$ cat config.mk
export PLATFORM = ihp-sg13g2
export DESIGN_NAME = alu_share_arb
export DESIGN_NICKNAME = d
export VERILOG_FILES = /design/src/rtl/alu_share_arb_pkg.sv /design/src/rtl/alu_share_arb_rr_pick.sv /design/src/rtl/alu_share_arb.sv
export SDC_FILE = /design/constraint.sdc
export NUM_CORES = 1
export LEC_CHECK = 0
export ABC_AREA = 0
export BUFFER_PORTS_ARGS = -buffer_cell sg13g2_buf_2
export CORE_AREA = 18 18 213 158
export DETAILED_ROUTE_END_ITERATION = 16
export DIE_AREA = 0 0 231 176
export PLACE_DENSITY = 0.74
export REMOVE_ABC_BUFFERS = 1
export SETUP_SLACK_MARGIN = 0.02
export SLEW_MARGIN = 40
export SYNTH_ARGS = -nofsm -noshare
export SYNTH_HDL_FRONTEND = slang
export SYNTH_SLANG_ARGS = --single-unit
$ cat constraint.sdc
create_clock -name clk -period 1.1 [get_ports clk]
set_clock_uncertainty 0.05 [all_clocks]
set_input_delay 0 -clock clk [delete_from_list [all_inputs] [get_ports clk]]
set_output_delay 0 -clock clk [all_outputs]
set_load 0.01 [all_outputs]
$ cat src/rtl/alu_share_arb_pkg.sv
`default_nettype none
// ============================================================================
// Module   : alu_share_pkg
// Brief    : Shared state encoding and ALU function codes for alu_share_arb.
// Revision : 1.0  initial release
// ============================================================================
package alu_share_pkg;

    typedef logic [1:0] state_t;

    localparam state_t IDLE = 2'd0;
    localparam state_t EXEC = 2'd1;
    localparam state_t RESP = 2'd2;

    localparam logic [5:0] ADD = 6'b000000;
    localparam logic [5:0] SUB = 6'b000001;
    localparam logic [5:0] AND = 6'b011000;
    localparam logic [5:0] OR  = 6'b011110;
    localparam logic [5:0] SLL = 6'b100000;
    localparam logic [5:0] EQ  = 6'b110011;
    localparam logic [5:0] LT  = 6'b110101;

endpackage
`default_nettype wire

$ cat src/rtl/alu_share_arb_rr_pick.sv
`default_nettype none
// ============================================================================
// Module   : rr_pick
// Brief    : Combinational round-robin picker; first valid index at or after
//            rr_ptr with wrap-around, as one-hot grant plus binary index.
// Revision : 1.0  initial release
// ============================================================================
module rr_pick
    import alu_share_pkg::*;
#(
    parameter int NREQ = 2,
    parameter int IDW  = 2
) (
    input  logic [NREQ-1:0] req_valid,
    input  logic [IDW-1:0]  rr_ptr,
    output logic [NREQ-1:0] grant,
    output logic [IDW-1:0]  grant_idx,
    output logic            grant_any
);

    function automatic int wrap_idx(input int base, input int k);
        int j;
        j = base + k;
        if (j >= NREQ) j = j - NREQ;
        return j;
    endfunction

    // Scan from the farthest offset down so the nearest valid requester wins.
    always_comb begin
        grant     = '0;
        grant_idx = '0;
        grant_any = 1'b0;
        for (int k = NREQ - 1; k >= 0; k--) begin
            if (req_valid[wrap_idx(int'(rr_ptr), k)]) begin
                grant                             = '0;
                grant[wrap_idx(int'(rr_ptr), k)]  = 1'b1;
                grant_idx                         = IDW'(wrap_idx(int'(rr_ptr), k));
                grant_any                         = 1'b1;
            end
        end
    end

endmodule
`default_nettype wire

$ cat src/rtl/alu_share_arb.sv
`default_nettype none
// ============================================================================
// Module   : alu_share_arb
// Brief    : Round-robin sharing of one ALU among NREQ requesters with a held
//            response port. Optional ALU_SHARE_ARB_OVF_EXC_EN adds rsp_exc.
// Revision : 1.0  initial release
// ============================================================================
module alu_share_arb
    import alu_share_pkg::*;
#(
    parameter int NREQ = 2,
    parameter int IDW  = 2
) (
    input  logic             clk,
    input  logic             reset,
    input  logic [NREQ-1:0]  req_valid,
    output logic [NREQ-1:0]  req_ready,
    input  logic [NREQ*32-1:0] req_A,
    input  logic [NREQ*32-1:0] req_B,
    input  logic [NREQ*6-1:0]  req_ALUFun,
    input  logic [NREQ-1:0]  req_Sign,
    output logic [31:0]      alu_A,
    output logic [31:0]      alu_B,
    output logic [5:0]       alu_ALUFun,
    output logic             alu_Sign,
    input  logic [31:0]      alu_Z,
    input  logic             alu_V,
    output logic             rsp_valid,
    input  logic             rsp_ready,
    output logic [IDW-1:0]   rsp_id,
    output logic [31:0]      rsp_Z,
    output logic             rsp_V
`ifdef ALU_SHARE_ARB_OVF_EXC_EN
    ,
    output logic             rsp_exc
`endif
);

    state_t          r_state;
    logic [IDW-1:0]  r_rr_ptr;
    logic [IDW-1:0]  r_id_q;

    logic [NREQ-1:0] w_grant;
    logic [IDW-1:0]  w_idx;
    logic            w_any;
    logic            w_take;
    logic [IDW-1:0]  w_next_ptr;

    rr_pick #(
        .NREQ (NREQ),
        .IDW  (IDW)
    ) u_rr_pick (
        .req_valid (req_valid),
        .rr_ptr    (r_rr_ptr),
        .grant     (w_grant),
        .grant_idx (w_idx),
        .grant_any (w_any)
    );

    // A grant only exists for a valid requester, so w_any is the handshake.
    assign w_take     = (r_state == IDLE) && !reset && w_any;
    assign req_ready  = w_take ? w_grant : '0;
    assign w_next_ptr = (int'(w_idx) == NREQ - 1) ? '0 : w_idx + IDW'(1);

`ifdef ALU_SHARE_ARB_OVF_EXC_EN
    logic w_exc;
    assign w_exc = alu_V & alu_Sign & (alu_ALUFun[5:4] == 2'b00);
`endif

    always_ff @(posedge clk) begin
        if (reset) begin
            r_state    <= IDLE;
            r_rr_ptr   <= '0;
            r_id_q     <= '0;
            alu_A      <= '0;
            alu_B      <= '0;
            alu_ALUFun <= '0;
            alu_Sign   <= 1'b0;
            rsp_valid  <= 1'b0;
            rsp_id     <= '0;
            rsp_Z      <= '0;
            rsp_V      <= 1'b0;
`ifdef ALU_SHARE_ARB_OVF_EXC_EN
            rsp_exc    <= 1'b0;
`endif
        end else begin
            case (r_state)
                IDLE: begin
                    if (w_take) begin
                        alu_A      <= req_A[int'(w_idx)*32 +: 32];
                        alu_B      <= req_B[int'(w_idx)*32 +: 32];
                        alu_ALUFun <= req_ALUFun[int'(w_idx)*6 +: 6];
                        alu_Sign   <= req_Sign[w_idx];
                        r_id_q     <= w_idx;
                        r_rr_ptr   <= w_next_ptr;
                        r_state    <= EXEC;
                    end
                end
                EXEC: begin
`ifdef ALU_SHARE_ARB_OVF_EXC_EN
                    rsp_Z   <= w_exc ? 32'h0 : alu_Z;
                    rsp_exc <= w_exc;
`else
                    rsp_Z   <= alu_Z;
`endif
                    rsp_V     <= alu_V;
                    rsp_id    <= r_id_q;
                    rsp_valid <= 1'b1;
                    r_state   <= RESP;
                end
                RESP: begin
                    if (rsp_ready) begin
                        rsp_valid <= 1'b0;
                        r_state   <= IDLE;
                    end
                end
                default: r_state <= IDLE;
            endcase
        end
    end

endmodule
`default_nettype wire

Word level (Yosys, flattened, before mapping)
Index checks and enable logic that the tools add are counted.

Flip-flop bits (word level): 113. Output and inout bits: 109. Input bits: 180.

$add $sub $neg: 4. Equal/unequal tests: 5. Shift-type cells: 3. $lt $le $gt $ge: 9. $mul: 1. Reduce and logical (&&, ||, !) cells: 10. Multiplexer cells: 29.

Operators by type and width (number): $lt 32x3->1 const B (4); $mux 32 (4); $shiftx 64x8->32 (2); $ge 32x1->1 const B (2); $ge 32x3->1 const B (1); $sub 32x3->32 const B (1); $mux 2 (8); $mux 1 (13); $shiftx 12x6->6 (1); $pmux 2 s3 (1); $reduce_and 2->1 (3); $eq 2x2->1 const B (2); $logic_and 1x1->1 (4); $mul 2x2->4 const B (1); $ne 2x2->1 const B (2); $add 2x1->3 const B (1); $sub 2x2->3 const B (1); $add 2x1->2 const B (1); $demux 1 s1 (2); $eq 2x1->1 const B (1); $ge 2x2->1 const B (1); $logic_not 2->1 (1); $lt 2x2->1 const B (1); $pmux 1 s2 (1); other kinds (2) (2).

Logic depth before layout (Yosys ltp)
Gate-level depths: netlist (run 1).

Depth after elaboration: 14. Mapped depth: 9. Mapped depth without buffers: 5.

Hierarchy
From an unflattened synthesis (run 1), not the netlist that was laid out.

Cells, all modules: 598. Area total of the unflattened synthesis: 10650.5 µm².

By module, submodules not included: alu_share_arb (cells an instance 590, area each 10579.8 µm², instances 1); rr_pick (cells an instance 8, area each 70.8 µm², instances 1).

Worst setup path after synthesis (run 1)
No wires, ideal clock.

Path type: register -> register. Start point: register r_state[0]. End point: register alu_ALUFun[0]. Data arrival time: 825 ps. Setup time: 127 ps. Period minus slack after synthesis: 1002 ps. Slack: 98 ps. Stages on the path, launching flop included: 9. Path through: dfrbpq_1 nor3_2 nand2b_2 buf_8 inv_8 nand2_2 buf_16 buf_16 o21ai_1.

Word-level cells in the longest chain between the ends: 4.

Ends and longest elaborated chain: start, declared (RTL line alu_share_arb.sv:39) `state_t r_state;`; start signal, assigned (RTL line alu_share_arb.sv:72) `r_state <= IDLE;`; start signal, assigned (RTL line alu_share_arb.sv:96) `r_state <= EXEC;`; start signal, assigned (RTL line alu_share_arb.sv:109) `r_state <= RESP;`; $logic_not 2->1 (*) (RTL line alu_share_arb.sv:61, alu_share_arb.sv:87); $logic_and 1x1->1 (2 in series) (RTL line alu_share_arb.sv:61) `assign w_take = (r_state == IDLE) && !reset && w_any;`; $reduce_and 2->1 (no source line) (*); end signal, assigned (RTL line alu_share_arb.sv:92) `alu_ALUFun <= req_ALUFun[int'(w_idx)*6 +: 6];`; end, declared (RTL line alu_share_arb.sv:24) `output logic [5:0] alu_ALUFun,`.

Every way passes the cells marked *; elsewhere a longest branch is shown, timed or not. A chain may end at the register's enable or synchronous reset.

Worst setup path after layout (run 1)
Start point: register r_rr_ptr[0]. End point: register alu_B[6].

Word-level cells in the longest chain between the ends: 10.

Ends and longest elaborated chain: start, declared (RTL line alu_share_arb.sv:40) `logic [IDW-1:0] r_rr_ptr;`; start signal, assigned (RTL line alu_share_arb.sv:95) `r_rr_ptr <= w_next_ptr;`; parallel branches: the longest is 10 deep, another holds $sub 32x3->32; end signal, assigned (RTL line alu_share_arb.sv:91) `alu_B <= req_B[int'(w_idx)*32 +: 32];`; end, declared (RTL line alu_share_arb.sv:23) `output logic [31:0] alu_B,`.

Several ways; the timed one is not identified. The select of a mux whose other input is x is not followed.

==> results.ini, run 1 <==
[status]
status=finished, violations left
violations=fanout limit

[power]
swShare_pct=19.5
ir_drop_uv=17700
p_int_mw=9.33
power_mw=11.6
clkPwrFrac_pct=28.7
p_switching_mw=2.27
share_comb_of_total_power_pct=18.6
p_per_area_nw_per_um2=641
cellLeakagePower_nw=714
p_seq_share_pct=52.8

[floorplan]
io_pins=289
die_w_um=231
initial_core_util_pct=38.7
dieArea_um2=40700
core_um2=26500
fp.dieH_um=176
taps=0
rows=36

[finish]
fillers=1149
regArea_um2=5490
multi_input_area_um2=3910
area_growth_pct=76.9
final_common_cell=buf_2
final_cell_mix=buf_2 (305), dlygate4sd3_1 (177), tiehi (112), dfrbpq_1 (111), a21oi_1 (106)
layout-drive-gt1-share_pct=30.1
nets=1428
antenna_cells=0

[synthesis]
syn-cell-area_um2=10200
yosys_warnings=1
ys_seq_area_share_pct=53.6
ys_seq_elements=112
syn_inst=590
ys_types=22
avgSynthCellArea_um2=17.3

[worst_setup_path]
worstPathMaxFanout=8
crit_type=reg2reg
crit_path_end_kind=register
cpMaxStageDelayCell=dfrbpq_1
crit_top_cell=buf_8
cp-start-kind=register
critical_path_arrival_ps=1190
path_delay_family=buffers and inverters
critical_path_required_ps=1210
cp_cell_sequence=nand2b_2 > nand2_1 > buf_8 > buf_8 > buf_1 > a21oi_1 > o21ai_1
crit_buf_inv=3
cp_slowest_stage_delay_ps=170

[global_routing]
grt_pass1_wl_um=55400
overflow=0
grt_pass1_vias=7177
antenna_found_initial=0
grt_max_degree=17
grt_usage_pct=12.2

[timing]
slew_violations=0
worst_slack_ps=15.6
setup_violations=0
period_needed_ps=1080
max_freq_mhz=922
fin_crit_sh_pct=98.6
worst_slew_pin_slew_ps=207
max_slew_margin_pct=91.7
fanout_violations=1
rsz0062_at_grt=true
hold_ws_ps=3.81
final_hold_viol_count=0

[routing]
maxUsedRoutingLayer=Metal5
vias=7082
dr_wl_metal4_um=3070
metal3_length_um=16400
wl_metal2_um=19300
drt_pass1_iterations=4
vias_per_cell=5.68
drcViolationCount=0
wire_per_inst_um=31.1
drtAntennaViolNets=0
routed_wl_um=38800
first_iter_violations=574

[cts]
clock-root-buffer=buf_8
cts_made_buffers=17
cts_buffer_depth=2
cts.sinks=112
cts_tree=built
cts.clk_slew.worst_paths_ps=30
clk-insertion-delay-late_ps=290
htreeDepth=4

[placed_design]
dp_hpwl_um=24700
pre_cts_slack_ps=-45.7
port_buffers=288
gp_congestion=0.622

[job]
cap_violations=0

[worst_hold_path]
hp-class=in2reg

## final timing paths
kind,from,end,slack (ps),cells past startpoint
worst min-delay path,reset,r_state[0],4,5
worst max-delay path,r_rr_ptr[0],alu_B[6],20,7
worst max register to register,r_rr_ptr[0],alu_B[6],20,7
worst min register to register,alu_B[29],alu_B[29],240,2
## state kept, by name, indices dropped and copies added (netlist names)
signal and cells:
rsp_valid 1, r_state 2, r_id_q 1, alu_ALUFun 6, r_rr_ptr 2, alu_A 32
alu_B 32, rsp_id 2, rsp_V 1, alu_Sign 1, rsp_Z 32
## worst reg2reg max path: stages, from the launching register on
cell and delay, ps:
dfrbpq_1 170, nand2b_2 130, nand2_1 90, buf_8 100
buf_8 80, buf_1 110, a21oi_1 100, o21ai_1 120
## Yosys cell counts
master | count | area share [%]
nor2_1 | 2 | 0.14
nand2_2 | 1 | 0.11
buf_8 | 1 | 0.23
buf_4 | 4 | 0.57
buf_16 | 8 | 3.5
nor3_2 | 1 | 0.16
nand3b_1 | 1 | 0.12
a21oi_1 | 110 | 9.8
nor2b_1 | 1 | 0.089
nand3_1 | 72 | 6.4
inv_8 | 1 | 0.18
buf_2 | 15 | 1.3
tiehi | 1 | 0.071
dfrbpq_1 | 112 | 54
and3_1 | 72 | 8.9
nand4_1 | 1 | 0.11
nand2_1 | 72 | 5.1
o21ai_1 | 75 | 6.7
buf_1 | 33 | 2.3
nand2b_1 | 2 | 0.18
nand2b_2 | 1 | 0.14
inv_1 | 4 | 0.21
## cells by family (layout without fill, tap and decap cells)
family	after synthesis	after routing	share of synthesized area [%]
AND/OR/NAND/NOR	226	226	21.5
AO/OA/AOI/OAI	185	185	16.4
flip-flops	112	112	53.6
other	1	112	0.0709
buffers and inverters	66	611	8.41
## stage by stage
| stage | std cells | cell area, um2 | utilization [%] | setup TNS [ps] |
|---|---|---|---|---|
| floorplan | 640 | 10200 | - | -120520 |
| global placement | 1038 | 13900 | 52.5 | 0 |
| detailed placement | 1039 | 13900 | 52.5 | -205 |
| CTS | 1244 | 17600 | 66.7 | 0 |
| global route | 1246 | 18100 | 68.4 | -1540 |
| finish | 1246 | 18100 | 68.4 | 0 |
## layout make-up
type / count / area share (%)
clock buffer: 17 / 4.14
inverter: 5 / 0.221
multi-input combinational: 411 / 21.6
sequential: 112 / 30.3
tie: 112 / 4.49
timing repair buffer: 589 / 39.2
## repair_timing
action                                  CTS  global route
gates cloned                              0             0
resized for setup                         8            59
pin swaps                                 0            53
endpoints found under the hold margin   107             0
setup buffers                            10             5
hold buffers                            178             0
endpoints found under the setup margin   19           106
## power by group through the flow
stage	logic (mW)	registers, mW	clock network (mW)
2_1_floorplan	0.487	6.21	0
3_3_place_gp	1.48	6.15	0
3_5_place_dp	1.49	6.17	0
4_1_cts	1.90	6.12	3.36
5_1_grt	2.30	6.15	3.49
6_report	2.15	6.12	3.32
## routing by layer
layer | GRT usage, % | vias to the layer above
Metal2 | 30.2 | 3306
Metal3 | 18.7 | 400
Metal1 | - | 3370
Metal4 | 1.41 | 6
Metal5 | 0 | -
(Power assumes the default switching activity.)
==> run 2: changes to the inputs <==
Settings changed: CORE_AREA 18 18 213 158 to 20 20 215 160, DIE_AREA 0 0 231 176 to 0 0 235 180, PLACE_DENSITY 0.74 to 0.63.
==> run 2 against run 1 <==
Effect of this change: the flow finishes with violations (fanout limit, setup timing); largest cell class unchanged; critical endpoint is now alu_Sign; combinational power about the same; register-to-register slack worse by 30 ps; sequential power barely moved; sequential cell count stayed put; cell count decreased by 0.40%; die area is 4.0% higher; total power about the same; worst setup slack got worse by 28 ps; worst hold slack better by 190 ps; clock power about the same; utilization up 0.32 points; routed wire length decreased by 6.0%.
==> results.ini, run 2 (synthesis gave the netlist of run 1 again) <==
[routing]
vias_per_cell=5.42  ; -4.7%
drt_pass1_iterations=4  ; unchanged
drtAntennaViolNets=0  ; unchanged
wire_per_inst_um=29.4  ; -5.6%
routed_wl_um=36500  ; -6.0%
drcViolationCount=0  ; unchanged
dr_wl_metal4_um=1330  ; -57%
wl_metal2_um=20000  ; +3.9%
first_iter_violations=421  ; -27%
metal3_length_um=15100  ; -8.0%
vias=6725  ; -5.0%

[placed_design]
gp_congestion=0.604  ; -2.9%
dp_hpwl_um=24800  ; +0.44%
place_area_um2=14000  ; +0.73%
port_buffers=288  ; unchanged

[cts]
clk-insertion-delay-late_ps=290  ; about the same
cts_buffer_depth=2  ; unchanged
cts_made_buffers=17  ; unchanged
cts.sinks=112  ; unchanged
cts.clk_slew.worst_paths_ps=30  ; about the same
clock-root-buffer=buf_8
cts_tree=built
htreeDepth=4  ; unchanged

[timing]
setup_violations=2  ; +2
final_hold_viol_count=0  ; unchanged
period_needed_ps=1110  ; +28.0 ps
worst_slack_ps=-12.4  ; -28.0 ps
worst_slew_pin_slew_ps=185  ; -22.9 ps
rsz0062_at_grt=true
setup_tns_ps=-16.6  ; -16.6 ps
fanout_violations=1  ; unchanged
max_slew_margin_pct=92.6  ; +0.91 points
fin_crit_sh_pct=101  ; +2.5 points
max_freq_mhz=899  ; -2.5%
slew_violations=0  ; unchanged

[status]
violations=fanout limit, setup timing
status=finished, violations left

[worst_setup_path]
worstPathMaxFanout=7  ; -1
cp_slowest_stage_delay_ps=190  ; +20 ps
r2r_end=alu_Sign
crit_path_end_kind=register
cp-start-kind=register
r2r.worst_path.cells=7  ; unchanged
crit_type=reg2reg
r2r-start=r_state[1]
crit_top_cell=a21oi_1
cpMaxStageDelayCell=dfrbpq_2
crit_path_start=r_state[1]
r2r_slack_ps=-10  ; -30 ps
cp_cell_sequence=nor3_2 > nand2b_2 > buf_2 > buf_4 > buf_1 > a21oi_1 > a21oi_1
critical_path_required_ps=1220  ; about the same
critical_path_arrival_ps=1230  ; +40 ps

[finish]
antenna_cells=0  ; unchanged
finish.instance_area_um2=18200  ; +0.47%
final_common_cell=buf_2
nets=1423  ; -0.35%
final_cell_mix=buf_2 (309), dlygate4sd3_1 (179), tiehi (112), dfrbpq_1 (110), a21oi_1 (102)
reg_top3=alu_A x32, alu_B x32, rsp_Z x32
regArea_um2=5490  ; about the same
fillers=1190  ; +3.6%
layout-drive-gt1-share_pct=31.7  ; +1.7 points
multi_input_area_um2=3940  ; +0.70%
area_growth_pct=77.8

[worst_hold_path]
min_from=alu_Z[26]
hp-class=in2reg
holdPathEnd=rsp_Z[26]
hold_path_depth=4  ; -1

[floorplan]
core_um2=26500  ; unchanged
fp.dieH_um=180  ; +2.3%
die_w_um=235  ; +1.7%
dieArea_um2=42300  ; +4.0%
initial_core_util_pct=38.7  ; unchanged
io_pins=289  ; unchanged
rows=36  ; unchanged
taps=0  ; unchanged

[global_routing]
overflow=0  ; unchanged
grt_max_degree=17  ; unchanged
grt_pass1_wl_um=51800  ; -6.5%
antenna_found_initial=0  ; unchanged
grt_pass1_vias=6883  ; -4.1%
grt_usage_pct=10.9  ; -1.3 points

[job]
cap_violations=0  ; unchanged

[power]
cellLeakagePower_nw=702  ; -1.7%
ir_drop_uv=11200  ; -37%
p_per_area_nw_per_um2=638  ; -0.49%

[run 2: cell type report]
class | count | area share, %
Multi-Input combinational cell | 411 | 21.7
Inverter | 5 | 0.229
Tie cell | 112 | 4.47
Clock buffer | 17 | 4.12
Timing Repair Buffer | 584 | 39.3
Sequential cell | 112 | 30.2
[run 2: metrics by stage]
step | instances | utilization, % | power [mW] | hold slack (ps) | setup slack [ps]
detailed placement | 1034 | 52.9 | 7.68 | 125 | -23.3
floorplan | 640 | - | 6.70 | 2.72 | -1570
global placement | 1034 | 52.9 | 7.67 | 120 | 1.13
finish | 1241 | 68.7 | 11.6 | 193 | -12.4
global route | 1241 | 68.7 | 12.0 | 160 | -78.8
CTS | 1235 | 67.4 | 11.5 | 91.1 | 2.71
[run 2: how the worst max path moves through the flow]
stage / depth (start not counted) / slack (ps) / to
after global placement: 7 / 1 / alu_B[10]
after floorplan: 4 / -1570 / alu_B[23]
after global routing: 7 / -80 / alu_B[28]
final: 7 / -10 / alu_Sign
after CTS: 7 / 3 / alu_B[24]
after detailed placement: 6 / -20 / alu_B[14]
[run 2: timing repair]
action / 4_1_cts / 5_1_grt
resized for setup: 25 / 42
setup buffers: 5 / 6
endpoints found under the hold margin: 108 / 0
endpoints found under the setup margin: 37 / 80
pin swaps: 5 / 50
hold buffers: 179 / 0
cloned: 0 / 0
[run 2: per-layer routing]
metal	up-vias	share of wire, %	global-route usage (%)
Metal1	3362	-	-
Metal2	3155	55	28.0
Metal3	208	41	16.5
Metal4	0	3.7	0.347
Metal5	-	0	0
[run 2: power by group]
part,total [mW],internal (mW),switching (mW)
logic,2.12,1.18,0.942
clock network,3.34,2.18,1.17
registers,6.13,5.99,0.136
total,11.6,9.35,2.24
[run 2: critical path, delay by kind of cell, from the launching register on]
kind	cells	cell delay, ps
DFF	1	190
AOI/OAI and AO/OA	2	190
and+or+nand+nor	2	250
buffers and inverters	3	320
==> run 3: changes to the inputs <==
==> constraint.sdc (replaced) <==
create_clock -name clk -period 1.1 [get_ports clk]
set_clock_uncertainty 0.05 [all_clocks]
set_input_delay 0.165 -clock clk [delete_from_list [all_inputs] [get_ports clk]]
set_output_delay 0.165 -clock clk [all_outputs]
set_load 0.01 [all_outputs]
==> run 3 against run 2 <==
Effect of this change: the flow still finishes with violations (fanout limit, setup timing); routed wire length decreased by 17%; utilization is 8.5 points lower; sequential cell count unchanged; maximum frequency fell by 5.6%; clock-buffer cell count unchanged; critical path depth fell by 2; clock power about the same; global-route usage fell by 1.7 points; worst setup slack worse by 66 ps; critical path type is now reg2out; critical endpoint is now req_ready[1].
==> results.ini, run 3 (synthesis gave the netlist of run 1 again) <==
[timing]
worst_slack_ps=-78.5  ; -66.1 ps
fin_crit_sh_pct=107  ; +6.0 points
max_slew_margin_pct=93.1  ; +0.44 points
rsz0062_at_grt=true
max_freq_mhz=849  ; -5.6%
worst_slew_pin_slew_ps=174  ; -10.9 ps
period_needed_ps=1180  ; +66.1 ps
slew_violations=0  ; unchanged
final_hold_viol_count=0  ; unchanged
setup_violations=68  ; +66
fanout_violations=1  ; unchanged

[routing]
metal3_length_um=14300  ; -5.4%
vias=5719  ; -15%
vias_per_cell=5.21  ; -3.9%
first_iter_violations=248  ; -41%
dr_wl_metal4_um=445  ; -67%
drtAntennaViolNets=0  ; unchanged
drcViolationCount=0  ; unchanged
wl_metal2_um=15500  ; -22%
routed_wl_um=30300  ; -17%
drt_pass1_iterations=4  ; unchanged
wire_per_inst_um=27.6  ; -6.2%

[finish]
finish.instance_area_um2=15900  ; -12%
multi_input_area_um2=3910  ; -0.74%
stdcell_count=1098  ; -12%
final_common_cell=buf_2
final_cell_mix=buf_2 (309), dfrbpq_1 (112), tiehi (112), a21oi_1 (107), o21ai_1 (75)
layout-drive-gt1-share_pct=35.1  ; +3.3 points
area_growth_pct=55.8
antenna_cells=0  ; unchanged
regArea_um2=5490  ; about the same
nets=1280  ; -10%
reg_top3=alu_A x32, alu_B x32, rsp_Z x32
fillers=1404  ; +18%

[status]
status=finished, violations left
violations=fanout limit, setup timing

[cts]
htreeDepth=4  ; unchanged
cts.clk_slew.worst_paths_ps=30  ; about the same
clk-insertion-delay-late_ps=290  ; about the same
clock-root-buffer=buf_8
cts_made_buffers=17  ; unchanged
cts_tree=built
cts.sinks=112  ; unchanged
cts_buffer_depth=2  ; unchanged

[floorplan]
taps=0  ; unchanged
die_w_um=235  ; unchanged
initial_core_util_pct=38.7  ; unchanged
rows=36  ; unchanged
core_um2=26500  ; unchanged
io_pins=289  ; unchanged
dieArea_um2=42300  ; unchanged
fp.dieH_um=180  ; unchanged

[global_routing]
grt_max_degree=17  ; unchanged
overflow=0  ; unchanged
grt_usage_pct=9.22  ; -1.7 points
grt_pass1_wl_um=44400  ; -14%
grt_pass1_vias=6248  ; -9.2%
antenna_found_initial=0  ; unchanged

[worst_setup_path]
critical_path_required_ps=880  ; -340 ps
worstPathMaxFanout=2  ; -5
crit_type=reg2out
crit_path_end_kind=primary output
critical_path_arrival_ps=960  ; -270 ps
cp-start-kind=register

[worst_hold_path]
hp-class=in2reg

[placed_design]
place_area_um2=14100  ; +0.69%
dpl.cell_count=1043  ; +0.87%
port_buffers=288  ; unchanged
gp_congestion=0.606  ; +0.28%
pre_cts_slack_ps=-38.4  ; -15.1 ps
dp_hpwl_um=24900  ; +0.48%

[power]
p_per_area_nw_per_um2=706  ; +11%
power_mw=11.3  ; -3.0%
ir_drop_uv=18100  ; +63%
cellLeakagePower_nw=784  ; +12%

[job]
cap_violations=0  ; unchanged

run 3: changes by cell type in the layout (fill, tap and decap cells not counted), sizes merged:
cell         delta
buf             +7
dlygate4sd3   -150
run 3: worst max-delay path, cell delays in order (launching register included):
cell and delay [ps]:
dfrbpq_1 180, nor3_2 120, buf_1 100, nand3_1 100, inv_1 70, buf_2 100
run 3: path summary, 6_finish.rpt:
path | cells after the start | from | endpoint | slack, ps
setup / recovery | 5 | r_state[1] | req_ready[1] | -80
hold / removal | 3 | alu_Z[31] | rsp_Z[31] | 6
setup reg to reg | 8 | r_state[1] | alu_B[30] | -60
hold reg to reg | 2 | alu_B[15] | alu_B[15] | 230
run 3: metrics by stage:
stage / TNS [ps] / utilization [%] / hold slack, ps
floorplan: -120780 / - / 168
global placement: -398 / 53.3 / 225
detailed placement: -353 / 53.3 / 230
CTS: -2080 / 58.9 / 2.71
global route: -6570 / 60.2 / 4.08
finish: -1940 / 60.2 / 6.35
run 3: power breakdown:
group	internal [mW]	total, mW	switching (mW)
clock	2.18	3.33	1.15
combinational	0.951	1.81	0.861
sequential	5.99	6.11	0.124
run 3: final cells by class:
class	count	share of cell area (%)
inverters	5	0.250
tie cells	112	5.10
repair buffers	441	31.0
clock buffers	17	4.70
flip-flops and latches	112	34.4
multi-input cells	411	24.5
run 3: what timing repair did:
item                                   in CTS  in global routing
endpoints found under the hold margin      29                  0
gates resized for setup                    24                 30
hold buffers                               29                  0
setup buffers                               5                  5
setup endpoints to repair                  19                106
pin swaps                                  51                 23
run 3: per-layer routing:
metal	vias up	part of all wire, %	track usage [%]
Metal1	3063	-	-
Metal3	55	47	16.0
Metal5	-	0	0
Metal2	2601	51	21.4
Metal4	0	1.5	0
